**src/rtl/machine_state_loader.sv**
```systemverilog
// Byte-stream command decoder that preloads the register file, data memory and PC,
// then releases the single-cycle machine from reset on GO.
module machine_state_loader (
    input  logic        clk,
    input  logic        reset,
    input  logic        in_valid,
    input  logic [7:0]  in_byte,
    output logic        in_ready,
    output logic        rf_we,
    output logic [4:0]  rf_waddr,
    output logic [31:0] rf_wdata,
    output logic        mem_we,
    output logic [29:0] mem_addr,
    output logic [31:0] mem_wdata,
    output logic        pc_we,
    output logic [29:0] pc_wdata,
    output logic        cpu_reset,
    output logic        err,
    output logic [2:0]  dbg_state
);

    // Handshake: a byte transfers on a rising edge where in_valid and in_ready are both 1;
    // in_ready is registered and high only in IDLE and ARGS.
    typedef enum logic [2:0] {
        S_IDLE   = 3'd0,
        S_ARGS   = 3'd1,
        S_COMMIT = 3'd2,
        S_RUN    = 3'd3,
        S_ERR    = 3'd4
    } state_t;

    localparam logic [1:0] C_REG = 2'd0;
    localparam logic [1:0] C_MEM = 2'd1;
    localparam logic [1:0] C_PC  = 2'd2;

    state_t      r_state, w_state_nxt;
    logic [2:0]  r_cnt, w_cnt_nxt;
    logic [1:0]  r_cmd, w_cmd_nxt;
    logic [63:0] r_args, w_args_nxt;
    logic [63:0] w_shift;
    logic        w_xfer;

    logic        r_in_ready, w_in_ready_nxt;
    logic        r_rf_we, w_rf_we_nxt;
    logic [4:0]  r_rf_waddr, w_rf_waddr_nxt;
    logic [31:0] r_rf_wdata, w_rf_wdata_nxt;
    logic        r_mem_we, w_mem_we_nxt;
    logic [29:0] r_mem_addr, w_mem_addr_nxt;
    logic [31:0] r_mem_wdata, w_mem_wdata_nxt;
    logic        r_pc_we, w_pc_we_nxt;
    logic [29:0] r_pc_wdata, w_pc_wdata_nxt;
    logic        r_cpu_reset, w_cpu_reset_nxt;
    logic        r_err, w_err_nxt;

    assign w_xfer  = in_valid & r_in_ready;
    // Bytes enter at the top, so an n-byte command ends up little-endian in args[63:64-8n].
    assign w_shift = {in_byte, r_args[63:8]};

    always_ff @(posedge clk or negedge reset) begin
        if (!reset) begin
            r_state     <= S_IDLE;
            r_cnt       <= 3'd0;
            r_cmd       <= C_REG;
            r_args      <= 64'd0;
            r_in_ready  <= 1'b0;
            r_rf_we     <= 1'b0;
            r_rf_waddr  <= 5'd0;
            r_rf_wdata  <= 32'd0;
            r_mem_we    <= 1'b0;
            r_mem_addr  <= 30'd0;
            r_mem_wdata <= 32'd0;
            r_pc_we     <= 1'b0;
            r_pc_wdata  <= 30'd0;
            r_cpu_reset <= 1'b1;
            r_err       <= 1'b0;
        end else begin
            r_state     <= w_state_nxt;
            r_cnt       <= w_cnt_nxt;
            r_cmd       <= w_cmd_nxt;
            r_args      <= w_args_nxt;
            r_in_ready  <= w_in_ready_nxt;
            r_rf_we     <= w_rf_we_nxt;
            r_rf_waddr  <= w_rf_waddr_nxt;
            r_rf_wdata  <= w_rf_wdata_nxt;
            r_mem_we    <= w_mem_we_nxt;
            r_mem_addr  <= w_mem_addr_nxt;
            r_mem_wdata <= w_mem_wdata_nxt;
            r_pc_we     <= w_pc_we_nxt;
            r_pc_wdata  <= w_pc_wdata_nxt;
            r_cpu_reset <= w_cpu_reset_nxt;
            r_err       <= w_err_nxt;
        end
    end

    always_comb begin
        w_state_nxt     = r_state;
        w_cnt_nxt       = r_cnt;
        w_cmd_nxt       = r_cmd;
        w_args_nxt      = r_args;
        w_rf_we_nxt     = 1'b0;
        w_rf_waddr_nxt  = r_rf_waddr;
        w_rf_wdata_nxt  = r_rf_wdata;
        w_mem_we_nxt    = 1'b0;
        w_mem_addr_nxt  = r_mem_addr;
        w_mem_wdata_nxt = r_mem_wdata;
        w_pc_we_nxt     = 1'b0;
        w_pc_wdata_nxt  = r_pc_wdata;

        case (r_state)
            S_IDLE: begin
                if (w_xfer) begin
                    case (in_byte)
                        8'h01: begin w_cmd_nxt = C_REG; w_cnt_nxt = 3'd4; w_state_nxt = S_ARGS; end
                        8'h02: begin w_cmd_nxt = C_MEM; w_cnt_nxt = 3'd7; w_state_nxt = S_ARGS; end
                        8'h03: begin w_cmd_nxt = C_PC;  w_cnt_nxt = 3'd3; w_state_nxt = S_ARGS; end
                        8'h04:   w_state_nxt = S_RUN;
                        default: w_state_nxt = S_ERR;
                    endcase
                end
            end
            S_ARGS: begin
                if (w_xfer) begin
                    w_args_nxt = w_shift;
                    if (r_cnt != 3'd0) begin
                        w_cnt_nxt = r_cnt - 3'd1;
                    end else begin
                        // Validate on the final byte so a bad command never reaches COMMIT.
                        w_state_nxt = S_COMMIT;
                        case (r_cmd)
                            C_REG: begin
                                if (|w_shift[31:29]) begin
                                    w_state_nxt = S_ERR;
                                end else begin
                                    w_rf_we_nxt    = 1'b1;
                                    w_rf_waddr_nxt = w_shift[28:24];
                                    w_rf_wdata_nxt = w_shift[63:32];
                                end
                            end
                            C_MEM: begin
                                if (|w_shift[1:0]) begin
                                    w_state_nxt = S_ERR;
                                end else begin
                                    w_mem_we_nxt    = 1'b1;
                                    w_mem_addr_nxt  = w_shift[31:2];
                                    w_mem_wdata_nxt = w_shift[63:32];
                                end
                            end
                            C_PC: begin
                                if (|w_shift[33:32]) begin
                                    w_state_nxt = S_ERR;
                                end else begin
                                    w_pc_we_nxt    = 1'b1;
                                    w_pc_wdata_nxt = w_shift[63:34];
                                end
                            end
                            default: w_state_nxt = S_ERR;
                        endcase
                    end
                end
            end
            S_COMMIT: w_state_nxt = S_IDLE;
            S_RUN:    w_state_nxt = S_RUN;
            S_ERR:    w_state_nxt = S_ERR;
            default:  w_state_nxt = S_ERR;
        endcase

        w_in_ready_nxt  = (w_state_nxt == S_IDLE) || (w_state_nxt == S_ARGS);
        w_cpu_reset_nxt = (w_state_nxt != S_RUN);
        w_err_nxt       = (w_state_nxt == S_ERR);
    end

    assign in_ready  = r_in_ready;
    assign rf_we     = r_rf_we;
    assign rf_waddr  = r_rf_waddr;
    assign rf_wdata  = r_rf_wdata;
    assign mem_we    = r_mem_we;
    assign mem_addr  = r_mem_addr;
    assign mem_wdata = r_mem_wdata;
    assign pc_we     = r_pc_we;
    assign pc_wdata  = r_pc_wdata;
    assign cpu_reset = r_cpu_reset;
    assign err       = r_err;
    assign dbg_state = r_state;

endmodule

```
**config.mk**
```make
export PLATFORM = ihp-sg13g2
export DESIGN_NAME = machine_state_loader
export DESIGN_NICKNAME = d
export VERILOG_FILES = /design/src/rtl/machine_state_loader.sv
export SDC_FILE = /design/constraint.sdc
export NUM_CORES = 1
export LEC_CHECK = 0
export BUFFER_PORTS_ARGS = -buffer_cell sg13g2_buf_4
export CAP_MARGIN = 20
export CORE_ASPECT_RATIO = 0.8
export CORE_MARGIN = 35
export CORE_UTILIZATION = 35
export DETAILED_ROUTE_END_ITERATION = 10
export SLEW_MARGIN = 20
export SYNTH_ARGS = -nofsm -noshare
export SYNTH_HDL_FRONTEND = slang
export SYNTH_SLANG_ARGS = --single-unit
```
**constraint.sdc**
```tcl
create_clock -name clk -period 1.3 [get_ports clk]
set_clock_uncertainty 0.05 [all_clocks]
set_input_delay 0.26 -clock clk [delete_from_list [all_inputs] [get_ports clk]]
set_output_delay 0.26 -clock clk [all_outputs]
set_load 0.05 [all_outputs]
```
==> summary.txt, run 1 <==
Setup path
  • R2R Setup Slk: 0.04 ns
  • Critical Path End: mem_wdata[24]
  • Critical Path Source: r_cnt[0]
  • Worst setup EP type: flip-flop
  • CP Launch Type: flip-flop
  • Reg-to-reg startpoint: r_cnt[0]
  • Worst Path Max Fanout: 6
  • Critical path class: flip-flop to flip-flop
  • Cell depth of the worst flop-to-flop path: 5
  • Data arrival, critical path: 1.46 ns
  • Req. time, crit path: 1.50 ns
  • Crit Reg-Reg Endpoint: mem_wdata[24]

Floorplanning
  • Tap Count: 0
  • CORE AREA: 0.0403 mm^2
  • Site Rows: 47
  • Die extent in y: 252 um
  • Die W: 297 um
  • Initial Util: 35.9%
  • Die Area: 0.0748 mm^2
  • # IOs: 149

CTS
  • Worst skew pair latency: 0.37 ns
  • Longest Clk Path Bufs: 3
  • Clock-pin slew on the worst setup and hold paths: 0.03 ns
  • H-tree levels: 5
  • Number of buffers created by CTS: 49
  • CTS tree: built
  • Clk root buf: buf_8
  • CTS sink cnt: 198

Layout
  • FILL cells: 2185
  • Multi-input logic area: 0.00403 mm^2
  • Post-route cell area: 0.0188 mm^2
  • Reg area: 0.00971 mm^2
  • Nets: 782
  • Non-Filler Instances: 776
  • Antenna Cells: 0
  • Layout Utilization: 46.8%
  • Area grow syn2layout: 30.5%
  • Layout cell share with drive strength beyond 1: 33.1%

Routing
  • Routed via count: 4763
  • Metal3 Wirelength: 15.5 mm
  • Top layer in use: Metal4
  • Wire per inst: 39.8 um
  • TritonRoute pass-1 iters: 4
  • Antenna viol nets, final: 0
  • Residual DRC: 0
  • Total Wirelength: 30.9 mm
  • WL Metal4: 255 um
  • Vias/cell: 6.14
  • Metal2 WL: 15.1 mm
  • Iteration-0 DRC Markers: 206

STA
  • Final period util: 96.8%
  • Max-slew violation count: 0
  • Maximum clock rate: 0.795 GHz
  • Final setup viols: 0
  • Final min period: 1.26 ns
  • Max-fanout violation count: 1
  • Fin Hold WS: 0.0423 ns
  • Worst Tran Pin Value: 0.253 ns
  • Final WS setup: 0.0414 ns
  • Final Hold Vio Count: 0
  • RSZ-0062 raised after global routing: true
  • Setup TNS: 0 ns
  • Rel. slew slack: 89.9%

Place
  • Placed Cells: 704
  • Pre-CTS WS: -0.0318 ns
  • Placed wire-length estimate: 24.4 mm
  • Port-buffer cells: 148
  • RD Place Congestion: 0.565
  • Dpl cell area: 0.0171 mm^2

Logic synthesis
  • Most used DFF post-synth: dfrbpq_1
  • Sequential fraction of the synthesis area: 67.2%
  • Syn Inst Count: 489
  • Mapped cell area: 0.0144 mm^2
  • Synthesis Warnings: 1
  • Synthesized flop and latch total: 198
  • Syn Area/Cell: 29.5 um^2
  • Yosys cell types: 29
  • Synthesized Nets: 500

GRT
  • Initial antenna violation count: 0
  • Total GRT Usage: 5.39%
  • First-pass GRT wire length: 44.6 mm
  • Largest net degree at the start of global routing: 17
  • Vias in the first global route: 5389
  • Overflow left after global routing: 0

Run status
  • Status: finished, violations left
  • Failing checks: max-fanout violations

Worst hold path
  • Min-Delay Startpoint: in_byte[0]
  • HP Class: primary input to flip-flop

Power and ir drop
  • PwrDens: 737 mW/mm^2
  • Total Power: 13.9 mW
  • Leak: 1510 nW
  • Worst VDD drop: 10.8 mV

Flow run
  • Max cap viols: 0
## layout make-up
class	instances	share of cell area [%]
repair buffers	259	18.5
flip-flops and latches	198	51.6
inverters	12	0.356
clock inverters	6	0.173
multi-input cells	251	21.4
clock buffers	50	8.03
## cell usage after synthesis (all sizes together) (3+ instances only)
| master | n | area, um^2 |
|---|---|---|
| nand3 | 5 | 45.4 |
| nand2 | 8 | 68.9 |
| nand4 | 4 | 43.5 |
| nand3b | 3 | 38.1 |
| or4 | 3 | 43.5 |
| inv | 12 | 65.3 |
| mux2 | 182 | 3300 |
| nor4 | 9 | 109 |
| dfrbpq | 198 | 9700 |
| a21o | 5 | 63.5 |
| buf | 28 | 640 |
| o21ai | 8 | 72.6 |
| or3 | 3 | 38.1 |
| nor3 | 4 | 36.3 |
| nor2 | 6 | 47.2 |
| and2 | 3 | 29.0 |
## worst max-delay path, cell delays in order (launching register included)
cell and delay [ns]:
dfrbpq_2 0.19, or3_1 0.17, nor4_2 0.15, and2_2 0.20, buf_2 0.18, mux2_1 0.20
## what timing repair did
action | CTS | global route
setup buffers | 0 | 16
endpoints found under the setup margin | 0 | 82
hold buffers | 0 | 0
gates resized for setup | 0 | 10
## worst min-delay path by stage
stage,end,slack (ns),cells after the start
final,r_cmd[0],0.04,2
after global routing,r_cmd[0],0.03,2
after CTS,r_cmd[0],0.02,2
after detailed placement,r_args[15],0.26,1
after global placement,r_cnt[2],0.25,2
after floorplan,r_cnt[2],0.23,2
## placed cells by master (no fill, tap or decap), types with 6 or more instances in the layout
cell type | Yosys | final
buf_2 | 4 | 16
mux2_1 | 182 | 182
buf_8 | 4 | 53
dfrbpq_2 | 0 | 6
inv_1 | 12 | 17
buf_16 | 9 | 19
o21ai_1 | 8 | 8
buf_4 | 3 | 156
buf_1 | 8 | 65
dfrbpq_1 | 198 | 192
nor4_1 | 8 | 8
## cells by family (layout without fill, tap and decap cells)
kind of cell | after synthesis | after routing | share of synthesized area, %
flip-flops | 198 | 198 | 67.2
buffers and inverters | 40 | 327 | 4.89
XOR/XNOR | 1 | 1 | 0.101
AND/OR/NAND/NOR | 49 | 49 | 3.52
multiplexers | 182 | 182 | 22.9
AO/OA/AOI/OAI | 19 | 19 | 1.42
## sequential cells by signal, summed over array words and instances (netlist names)
signal / count
in_ready: 1
r_args: 56
r_cmd: 2
pc_we: 1
rf_wdata: 32
r_cnt: 3
dbg_state: 2
cpu_reset: 1
pc_wdata: 30
mem_we: 1
rf_waddr: 5
mem_addr: 30
err: 1
rf_we: 1
mem_wdata: 32
## metal layers
metal	global-route usage [%]	up-vias
Metal1	-	2481
Metal2	11.8	2229
Metal3	9.86	53
Metal4	0.0172	0
Metal5	0	-
## power breakdown
group | internal (mW) | total, mW | switching (mW)
logic | 0.0494 | 0.161 | 0.111
registers | 8.21 | 8.21 | 0
clock network | 3.67 | 5.50 | 1.83
total | 11.9 | 13.9 | 1.94
Note: power is estimated with default switching activity, not from simulation.
==> inputs of run 2 (changes only) <==
Settings changed: BUFFER_PORTS_ARGS -buffer_cell sg13g2_buf_4 to -buffer_cell sg13g2_buf_2.
==> run 2 against run 1 <==
Against the previous run: the flow still finishes with violations (max-fanout violations); cell count shrank 0.64%; sequential power is essentially flat; first-iteration DRC count grew 17%; clock power is essentially flat; sequential cell count is the same; largest cell class unchanged; non-clock buffer count shrank 4; critical endpoint is now rf_wdata[5]; count of clock-buffer cells in the layout shrank 1.
==> summary.txt, run 2 (same netlist as run 1, synthesis figures left out) <==
Run status
  • Status: finished, violations left
  • Failing checks: max-fanout violations

CTS
  • Worst skew pair latency: 0.37 ns (about the same)
  • Longest Clk Path Bufs: 3 (unchanged)
  • CTS tree: built
  • Clk root buf: buf_8
  • # hold bufs at CTS: 0 (unchanged)
  • H-tree levels: 5 (unchanged)
  • Number of buffers created by CTS: 49 (unchanged)
  • CTS sink cnt: 198 (unchanged)
  • Clock-pin slew on the worst setup and hold paths: 0.03 ns (about the same)

STA
  • Final Hold Vio Count: 0 (unchanged)
  • Max-slew violation count: 0 (unchanged)
  • Final WS setup: 0.0184 ns (-0.0230 ns)
  • RSZ-0062 raised after global routing: true
  • Rel. slew slack: 90.3% (+0.35 points)
  • Final min period: 1.28 ns (+0.0230 ns)
  • Final setup viols: 0 (unchanged)
  • Final period util: 98.6% (+1.8 points)
  • Max-fanout violation count: 1 (unchanged)
  • Setup TNS: 0 ns (unchanged)
  • Maximum clock rate: 0.780 GHz (-1.8%)
  • Worst Tran Pin Value: 0.244 ns (-0.00885 ns)

GRT
  • GRT Max-Usage Layer: Metal2
  • Vias in the first global route: 5330 (-1.1%)
  • GRT Metal4 Usage: 0% (-0.017 points)
  • Largest net degree at the start of global routing: 17 (unchanged)
  • Total GRT Usage: 5.40% (+0.014 points)
  • Overflow left after global routing: 0 (unchanged)
  • Metal2 Track Usage GR: 12.1% (+0.26 points)
  • First-pass GRT wire length: 44.5 mm (-0.15%)
  • Initial antenna violation count: 0 (unchanged)
  • Metal3 GRT Util: 9.71% (-0.14 points)

Floorplanning
  • CORE AREA: 0.0403 mm^2 (unchanged)
  • Site Rows: 47 (unchanged)
  • Die Area: 0.0748 mm^2 (unchanged)
  • Tap Count: 0 (unchanged)
  • Die extent in y: 252 um (unchanged)
  • Die W: 297 um (unchanged)
  • Initial Util: 35.9% (unchanged)
  • # IOs: 149 (unchanged)

Layout
  • Layout cell share with drive strength beyond 1: 32.6% (-0.56 points)
  • Nets: 778 (-0.51%)
  • Largest reg by FF count: r_args
  • Most common cell after layout, fill and taps aside: dfrbpq_1
  • Commonest cells after routing, fill and taps aside: dfrbpq_1 (192), mux2_1 (182), buf_2 (159)
  • Antenna Cells: 0 (unchanged)
  • Area grow syn2layout: 25.1%
  • Max reg flops: 56 (unchanged)

Place
  • Pre-CTS WS: -0.0592 ns (-0.0274 ns)
  • Placed wire-length estimate: 24.4 mm (-0.15%)
  • RD Place Congestion: 0.564 (-0.14%)
  • Port-buffer cells: 148 (unchanged)

Power and ir drop
  • Leak: 1550 nW (+2.4%)
  • PwrDens: 768 mW/mm^2 (+4.2%)
  • Worst VDD drop: 11.5 mV (+6.3%)

Routing
  • Vias/cell: 6.30 (+2.7%)
  • Wire per inst: 40.1 um (+0.87%)
  • Antenna viol nets, final: 0 (unchanged)
  • Routed via count: 4859 (+2.0%)
  • Iteration-0 DRC Markers: 241 (+17%)
  • Residual DRC: 0 (unchanged)
  • TritonRoute pass-1 iters: 4 (unchanged)
  • Total Wirelength: 30.9 mm (+0.22%)

Setup path
  • CP Cell Sequence: or3_1 > nor4_2 > buf_2 > nand2_2 > buf_16 > buf_1 > mux2_1
  • CP Launch Type: flip-flop
  • Req. time, crit path: 1.51 ns (about the same)
  • Cell with the largest stage delay on the worst path: nor4_2
  • Worst setup EP type: flip-flop
  • Critical path class: flip-flop to flip-flop
  • Cell depth of the worst flop-to-flop path: 7 (+2)
  • Worst Path Max Fanout: 7 (+1)
  • Data arrival, critical path: 1.49 ns (+0.03 ns)
  • Slowest Stage Delay on Critical Path: 0.19 ns (about the same)

Flow run
  • Max cap viols: 0 (unchanged)

Worst hold path
  • Min-Delay Path Depth: 2 (unchanged)
  • HP Class: primary input to flip-flop
run 2: cell types whose count changed in the layout (fill, tap and decap cells not counted):
| cell | change |
|---|---|
| buf_1 | +1 |
| buf_8 | -5 |
| buf_4 | -148 |
| buf_16 | +4 |
| buf_2 | +143 |
run 2: area by class of cell:
cell class | instances | area [um^2]
clock buffers | 49 | 1500
clock inverters | 6 | 32.7
fillers | 2201 | 22200
inverters | 12 | 67.1
multi-input cells | 251 | 4030
flip-flops and latches | 198 | 9710
repair buffers | 255 | 2710
run 2: power breakdown:
group          internal, mW  total (mW)  switching [mW]
clock                  3.67        5.49            1.83
combinational        0.0420       0.152           0.110
sequential             8.21        8.21               0
total                  11.9        13.9            1.94
run 2: worst max-delay path, delay by kind of cell, from the launching register on:
family	cells	cell delay [ns]
buffers and inverters	3	0.35
AND/OR/NAND/NOR	3	0.46
multiplexers	1	0.13
flip-flops	1	0.17
run 2: what timing repair did:
item | 4_1_cts | 5_1_grt
pin swaps | 0 | 2
setup endpoints to repair | 6 | 82
resized for setup | 0 | 11
setup buffers | 1 | 9
run 2: path summary, 6_finish.rpt:
kind,startpoint,slack (ns),to
setup reg to reg,r_cnt[0],0.02,rf_wdata[5]
min in group asynchronous,reset,0.16,rf_wdata[23]
max in group asynchronous,reset,0.61,mem_wdata[14]
hold / removal,in_byte[5],0.05,rf_wdata[29]
setup / recovery,r_cnt[0],0.02,rf_wdata[5]
hold reg to reg,mem_addr[25],0.26,mem_addr[25]
run 2: stage by stage:
stage | total power, mW | utilization, % | area, um^2 | hold slack (ns) | std cells
2_1_floorplan | 8.30 | - | 14400 | 0.234 | 489
3_5_place_dp | 8.44 | 40.6 | 16300 | 0.258 | 706
6_report | 13.9 | 44.9 | 18100 | 0.0544 | 771
4_1_cts | 13.9 | 44.4 | 17900 | 0.0275 | 762
3_3_place_gp | 8.43 | 40.6 | 16300 | 0.253 | 706
5_1_grt | 14.2 | 44.9 | 18100 | 0.0172 | 771
run 2: metal layers:
metal	vias to the layer above	wire length, um
Metal4	0	564
Metal3	88	15600
Metal1	2477	-
Metal2	2294	14800
Metal5	-	0
==> inputs of run 3 (changes only) <==
Settings changed: ABC_AREA set to 1, ABC_CLOCK_PERIOD_IN_PS set to 1300.
==> run 3 against run 2 <==
Against the previous run: count of clock-buffer cells in the layout unchanged; sequential cell count unchanged; core utilization increased by 1.5 points; register-to-register slack improved by 0.05 ns; cell area increased by 0.45%; worst hold slack got worse by 0.025 ns; power increased by 0.65%; critical path type unchanged; the run still ends with max-fanout violations unresolved.
==> summary.txt, run 3 <==
STA
  • Rel. slew slack: 90.7% (+0.38 points)
  • Maximum clock rate: 0.810 GHz (+3.8%)
  • Final Hold Vio Count: 0 (unchanged)
  • Worst Tran Pin Value: 0.234 ns (-0.00944 ns)
  • Setup TNS: 0 ns (unchanged)
  • Final period util: 95.0% (-3.6 points)
  • Max-fanout violation count: 1 (unchanged)
  • Max-slew violation count: 0 (unchanged)
  • RSZ-0062 raised after global routing: true
  • Final min period: 1.24 ns (-0.0464 ns)
  • Final setup viols: 0 (unchanged)
  • Final WS setup: 0.0647 ns (+0.0464 ns)

Setup path
  • Crit path depth: 10 (+3)
  • Most frequent CP cell: nand2_2
  • CP Cell Sequence: nor2_2 > nand2_2 > inv_4 > nand2_2 > nor2_2 > nand2_2 > buf_8 > buf_8 > buf_4 > o21ai_1
  • R2R Setup Slk: 0.06 ns (+0.05 ns)
  • Critical Path End: mem_wdata[19]
  • Crit Reg-Reg Endpoint: mem_wdata[19]
  • Buf/Inv on CP: 4 (+1)
  • Data arrival, critical path: 1.42 ns (-0.07 ns)
  • Worst Path Max Fanout: 8 (+1)
  • Slowest Stage Delay on Critical Path: 0.19 ns (about the same)
  • Critical path class: flip-flop to flip-flop
  • Worst setup EP type: flip-flop
  • CP top delay family: simple AND/OR/NAND/NOR gates
  • Reg-to-reg startpoint: err
  • Cell depth of the worst flop-to-flop path: 10 (+3)
  • Cell with the largest stage delay on the worst path: dfrbpq_1
  • CP Launch Type: flip-flop
  • Critical Path Source: err
  • Req. time, crit path: 1.48 ns (-0.03 ns)

Layout
  • Max reg flops: 56 (unchanged)
  • Nets: 1044 (+34%)
  • Layout Utilization: 46.3% (+1.5 points)
  • Post-route cell area: 0.0181 mm^2 (+0.45%)
  • Area grow syn2layout: 27.7%
  • FILL cells: 2245 (+2.0%)
  • Non-Filler Instances: 1037 (+35%)
  • Commonest cells after routing, fill and taps aside: nand2_1 (198), dfrbpq_1 (198), o21ai_1 (185)
  • Largest reg by FF count: r_args
  • Antenna Cells: 0 (unchanged)
  • Layout cell share with drive strength beyond 1: 26.4% (-6.1 points)

Logic synthesis
  • Most used DFF post-synth: dfrbpq_1
  • Yosys top cell area share: 68.3% (+1.1 points)
  • Post-synth top area cell: dfrbpq_1
  • Largest cells by area after synthesis: dfrbpq_1 (68%), o21ai_1 (12%), nand2_1 (10%)
  • Synthesized Nets: 750 (+50%)
  • Syn Inst Count: 739 (+51%)
  • Commonest cells in the synthesized netlist: nand2_1 (199), dfrbpq_1 (198), o21ai_1 (185)
  • Count leader, synth: nand2_1
  • Yosys cell types: 21 (-28%)
  • Syn Area/Cell: 19.2 um^2 (-35%)
  • Synthesis Warnings: 1 (unchanged)
  • Synthesized flop and latch total: 198 (unchanged)
  • Mapped cell area: 0.0142 mm^2 (-1.6%)
  • Sequential fraction of the synthesis area: 68.3% (+1.1 points)

Routing
  • Antenna viol nets, final: 0 (unchanged)
  • Iteration-0 DRC Markers: 217 (-10%)
  • Top layer in use: Metal5
  • Vias/cell: 5.66 (-10%)
  • Metal3 Wirelength: 16.4 mm (+5.6%)
  • Wire per inst: 30.8 um (-23%)
  • Routed via count: 5869 (+21%)
  • WL Metal4: 168 um (-70%)
  • Residual DRC: 0 (unchanged)
  • Metal2 WL: 15.3 mm (+3.5%)
  • TritonRoute pass-1 iters: 4 (unchanged)
  • Total Wirelength: 31.9 mm (+3.2%)

Worst hold path
  • HP Class: primary input to flip-flop
  • Min-Delay Startpoint: in_byte[0]

Floorplanning
  • Site Rows: 46 (-2.1%)
  • CORE AREA: 0.0391 mm^2 (-2.7%)
  • # IOs: 149 (unchanged)
  • Die extent in y: 250 um (-0.58%)
  • Initial Util: 36.3% (+0.43 points)
  • Die W: 295 um (-0.61%)
  • Die Area: 0.0739 mm^2 (-1.2%)
  • Tap Count: 0 (unchanged)

CTS
  • H-tree levels: 5 (unchanged)
  • CTS sink cnt: 198 (unchanged)
  • CTS tree: built
  • Clock-pin slew on the worst setup and hold paths: 0.03 ns (about the same)
  • Clk root buf: buf_8
  • Worst skew pair latency: 0.37 ns (about the same)
  • # hold bufs at CTS: 0 (unchanged)
  • Number of buffers created by CTS: 49 (unchanged)
  • Longest Clk Path Bufs: 3 (unchanged)

GRT
  • Initial antenna violation count: 0 (unchanged)
  • Overflow left after global routing: 0 (unchanged)
  • First-pass GRT wire length: 46.6 mm (+4.7%)
  • Vias in the first global route: 6135 (+15%)
  • Largest net degree at the start of global routing: 17 (unchanged)
  • Total GRT Usage: 5.59% (+0.19 points)

Place
  • Placed Cells: 973 (+38%)
  • Dpl cell area: 0.0165 mm^2 (+0.97%)
  • Pre-CTS WS: -0.0135 ns (+0.0457 ns)
  • Placed wire-length estimate: 25.0 mm (+2.5%)
  • Port-buffer cells: 148 (unchanged)
  • RD Place Congestion: 0.549 (-2.6%)

Power and ir drop
  • Worst VDD drop: 16.7 mV (+46%)
  • Leak: 1440 nW (-7.0%)
  • PwrDens: 769 mW/mm^2 (+0.20%)

Run status
  • Failing checks: max-fanout violations
  • Status: finished, violations left

Flow run
  • Max cap viols: 0 (unchanged)
==> run 3: changes by cell type in the layout (fill, tap and decap cells not counted), moves of 8 or more <==
| cell | before | now |
|---|---|---|
| buf_8 | 48 | 56 |
| inv_1 | 17 | 73 |
| nand2_1 | 5 | 198 |
| mux2_1 | 182 | 6 |
| buf_2 | 159 | 178 |
| nor4_1 | 8 | 0 |
| o21ai_1 | 8 | 185 |
==> run 3: worst min-delay path by stage <==
stage,to,slack [ns],cells after the start
after floorplan,r_args[10],0.22,2
after global placement,rf_wdata[14],0.23,2
after detailed placement,mem_wdata[7],0.23,2
after CTS,r_cmd[1],0.01,3
after global routing,r_cmd[1],0.02,3
final,r_cmd[1],0.03,3
==> run 3: worst reg2reg max path, stage delays in order (launching register included) <==
cell and delay (ns):
dfrbpq_1 0.19, nor2_2 0.09, nand2_2 0.08, inv_4 0.04, nand2_2 0.06, nor2_2 0.11
nand2_2 0.10, buf_8 0.12, buf_8 0.09, buf_4 0.08, o21ai_1 0.09
==> run 3: layout make-up <==
cell class	count	area (um^2)	share of cell area, %
inverter	69	383	2.11
timing repair buffer	285	2900	16.0
multi-input combinational	430	3620	19.9
clock buffer	49	1500	8.29
sequential	198	9700	53.5
clock inverter	6	32.7	0.180
==> run 3: per-stage QoR <==
| step | hold slack (ns) | power (mW) |
|---|---|---|
| floorplan | 0.218 | 8.32 |
| finish | 0.0293 | 13.9 |
| global route | 0.0208 | 14.3 |
| detailed placement | 0.229 | 8.47 |
| global placement | 0.227 | 8.47 |
| CTS | 0.0136 | 14.0 |
==> run 3: cell families after synthesis <==
group / synth area share [%]
simple gates: 12.6
mux: 0.766
flops: 68.3
buf+inv: 6.36
compound gates: 12.0
==> run 3: what timing repair did <==
action                     CTS  global route
resized for setup            2             9
setup buffers                0             9
setup endpoints to repair    9            81
pin swaps                    2             7
==> run 3: power by group <==
group	internal, mW	switching [mW]
clock	3.67	1.89
combinational	0.0541	0.113
sequential	8.23	0
==> run 3: metal layers <==
layer	GRT usage [%]	up-vias
Metal2	12.0	2681
Metal3	10.5	40
Metal1	-	3146
Metal4	0	2
Metal5	0	-
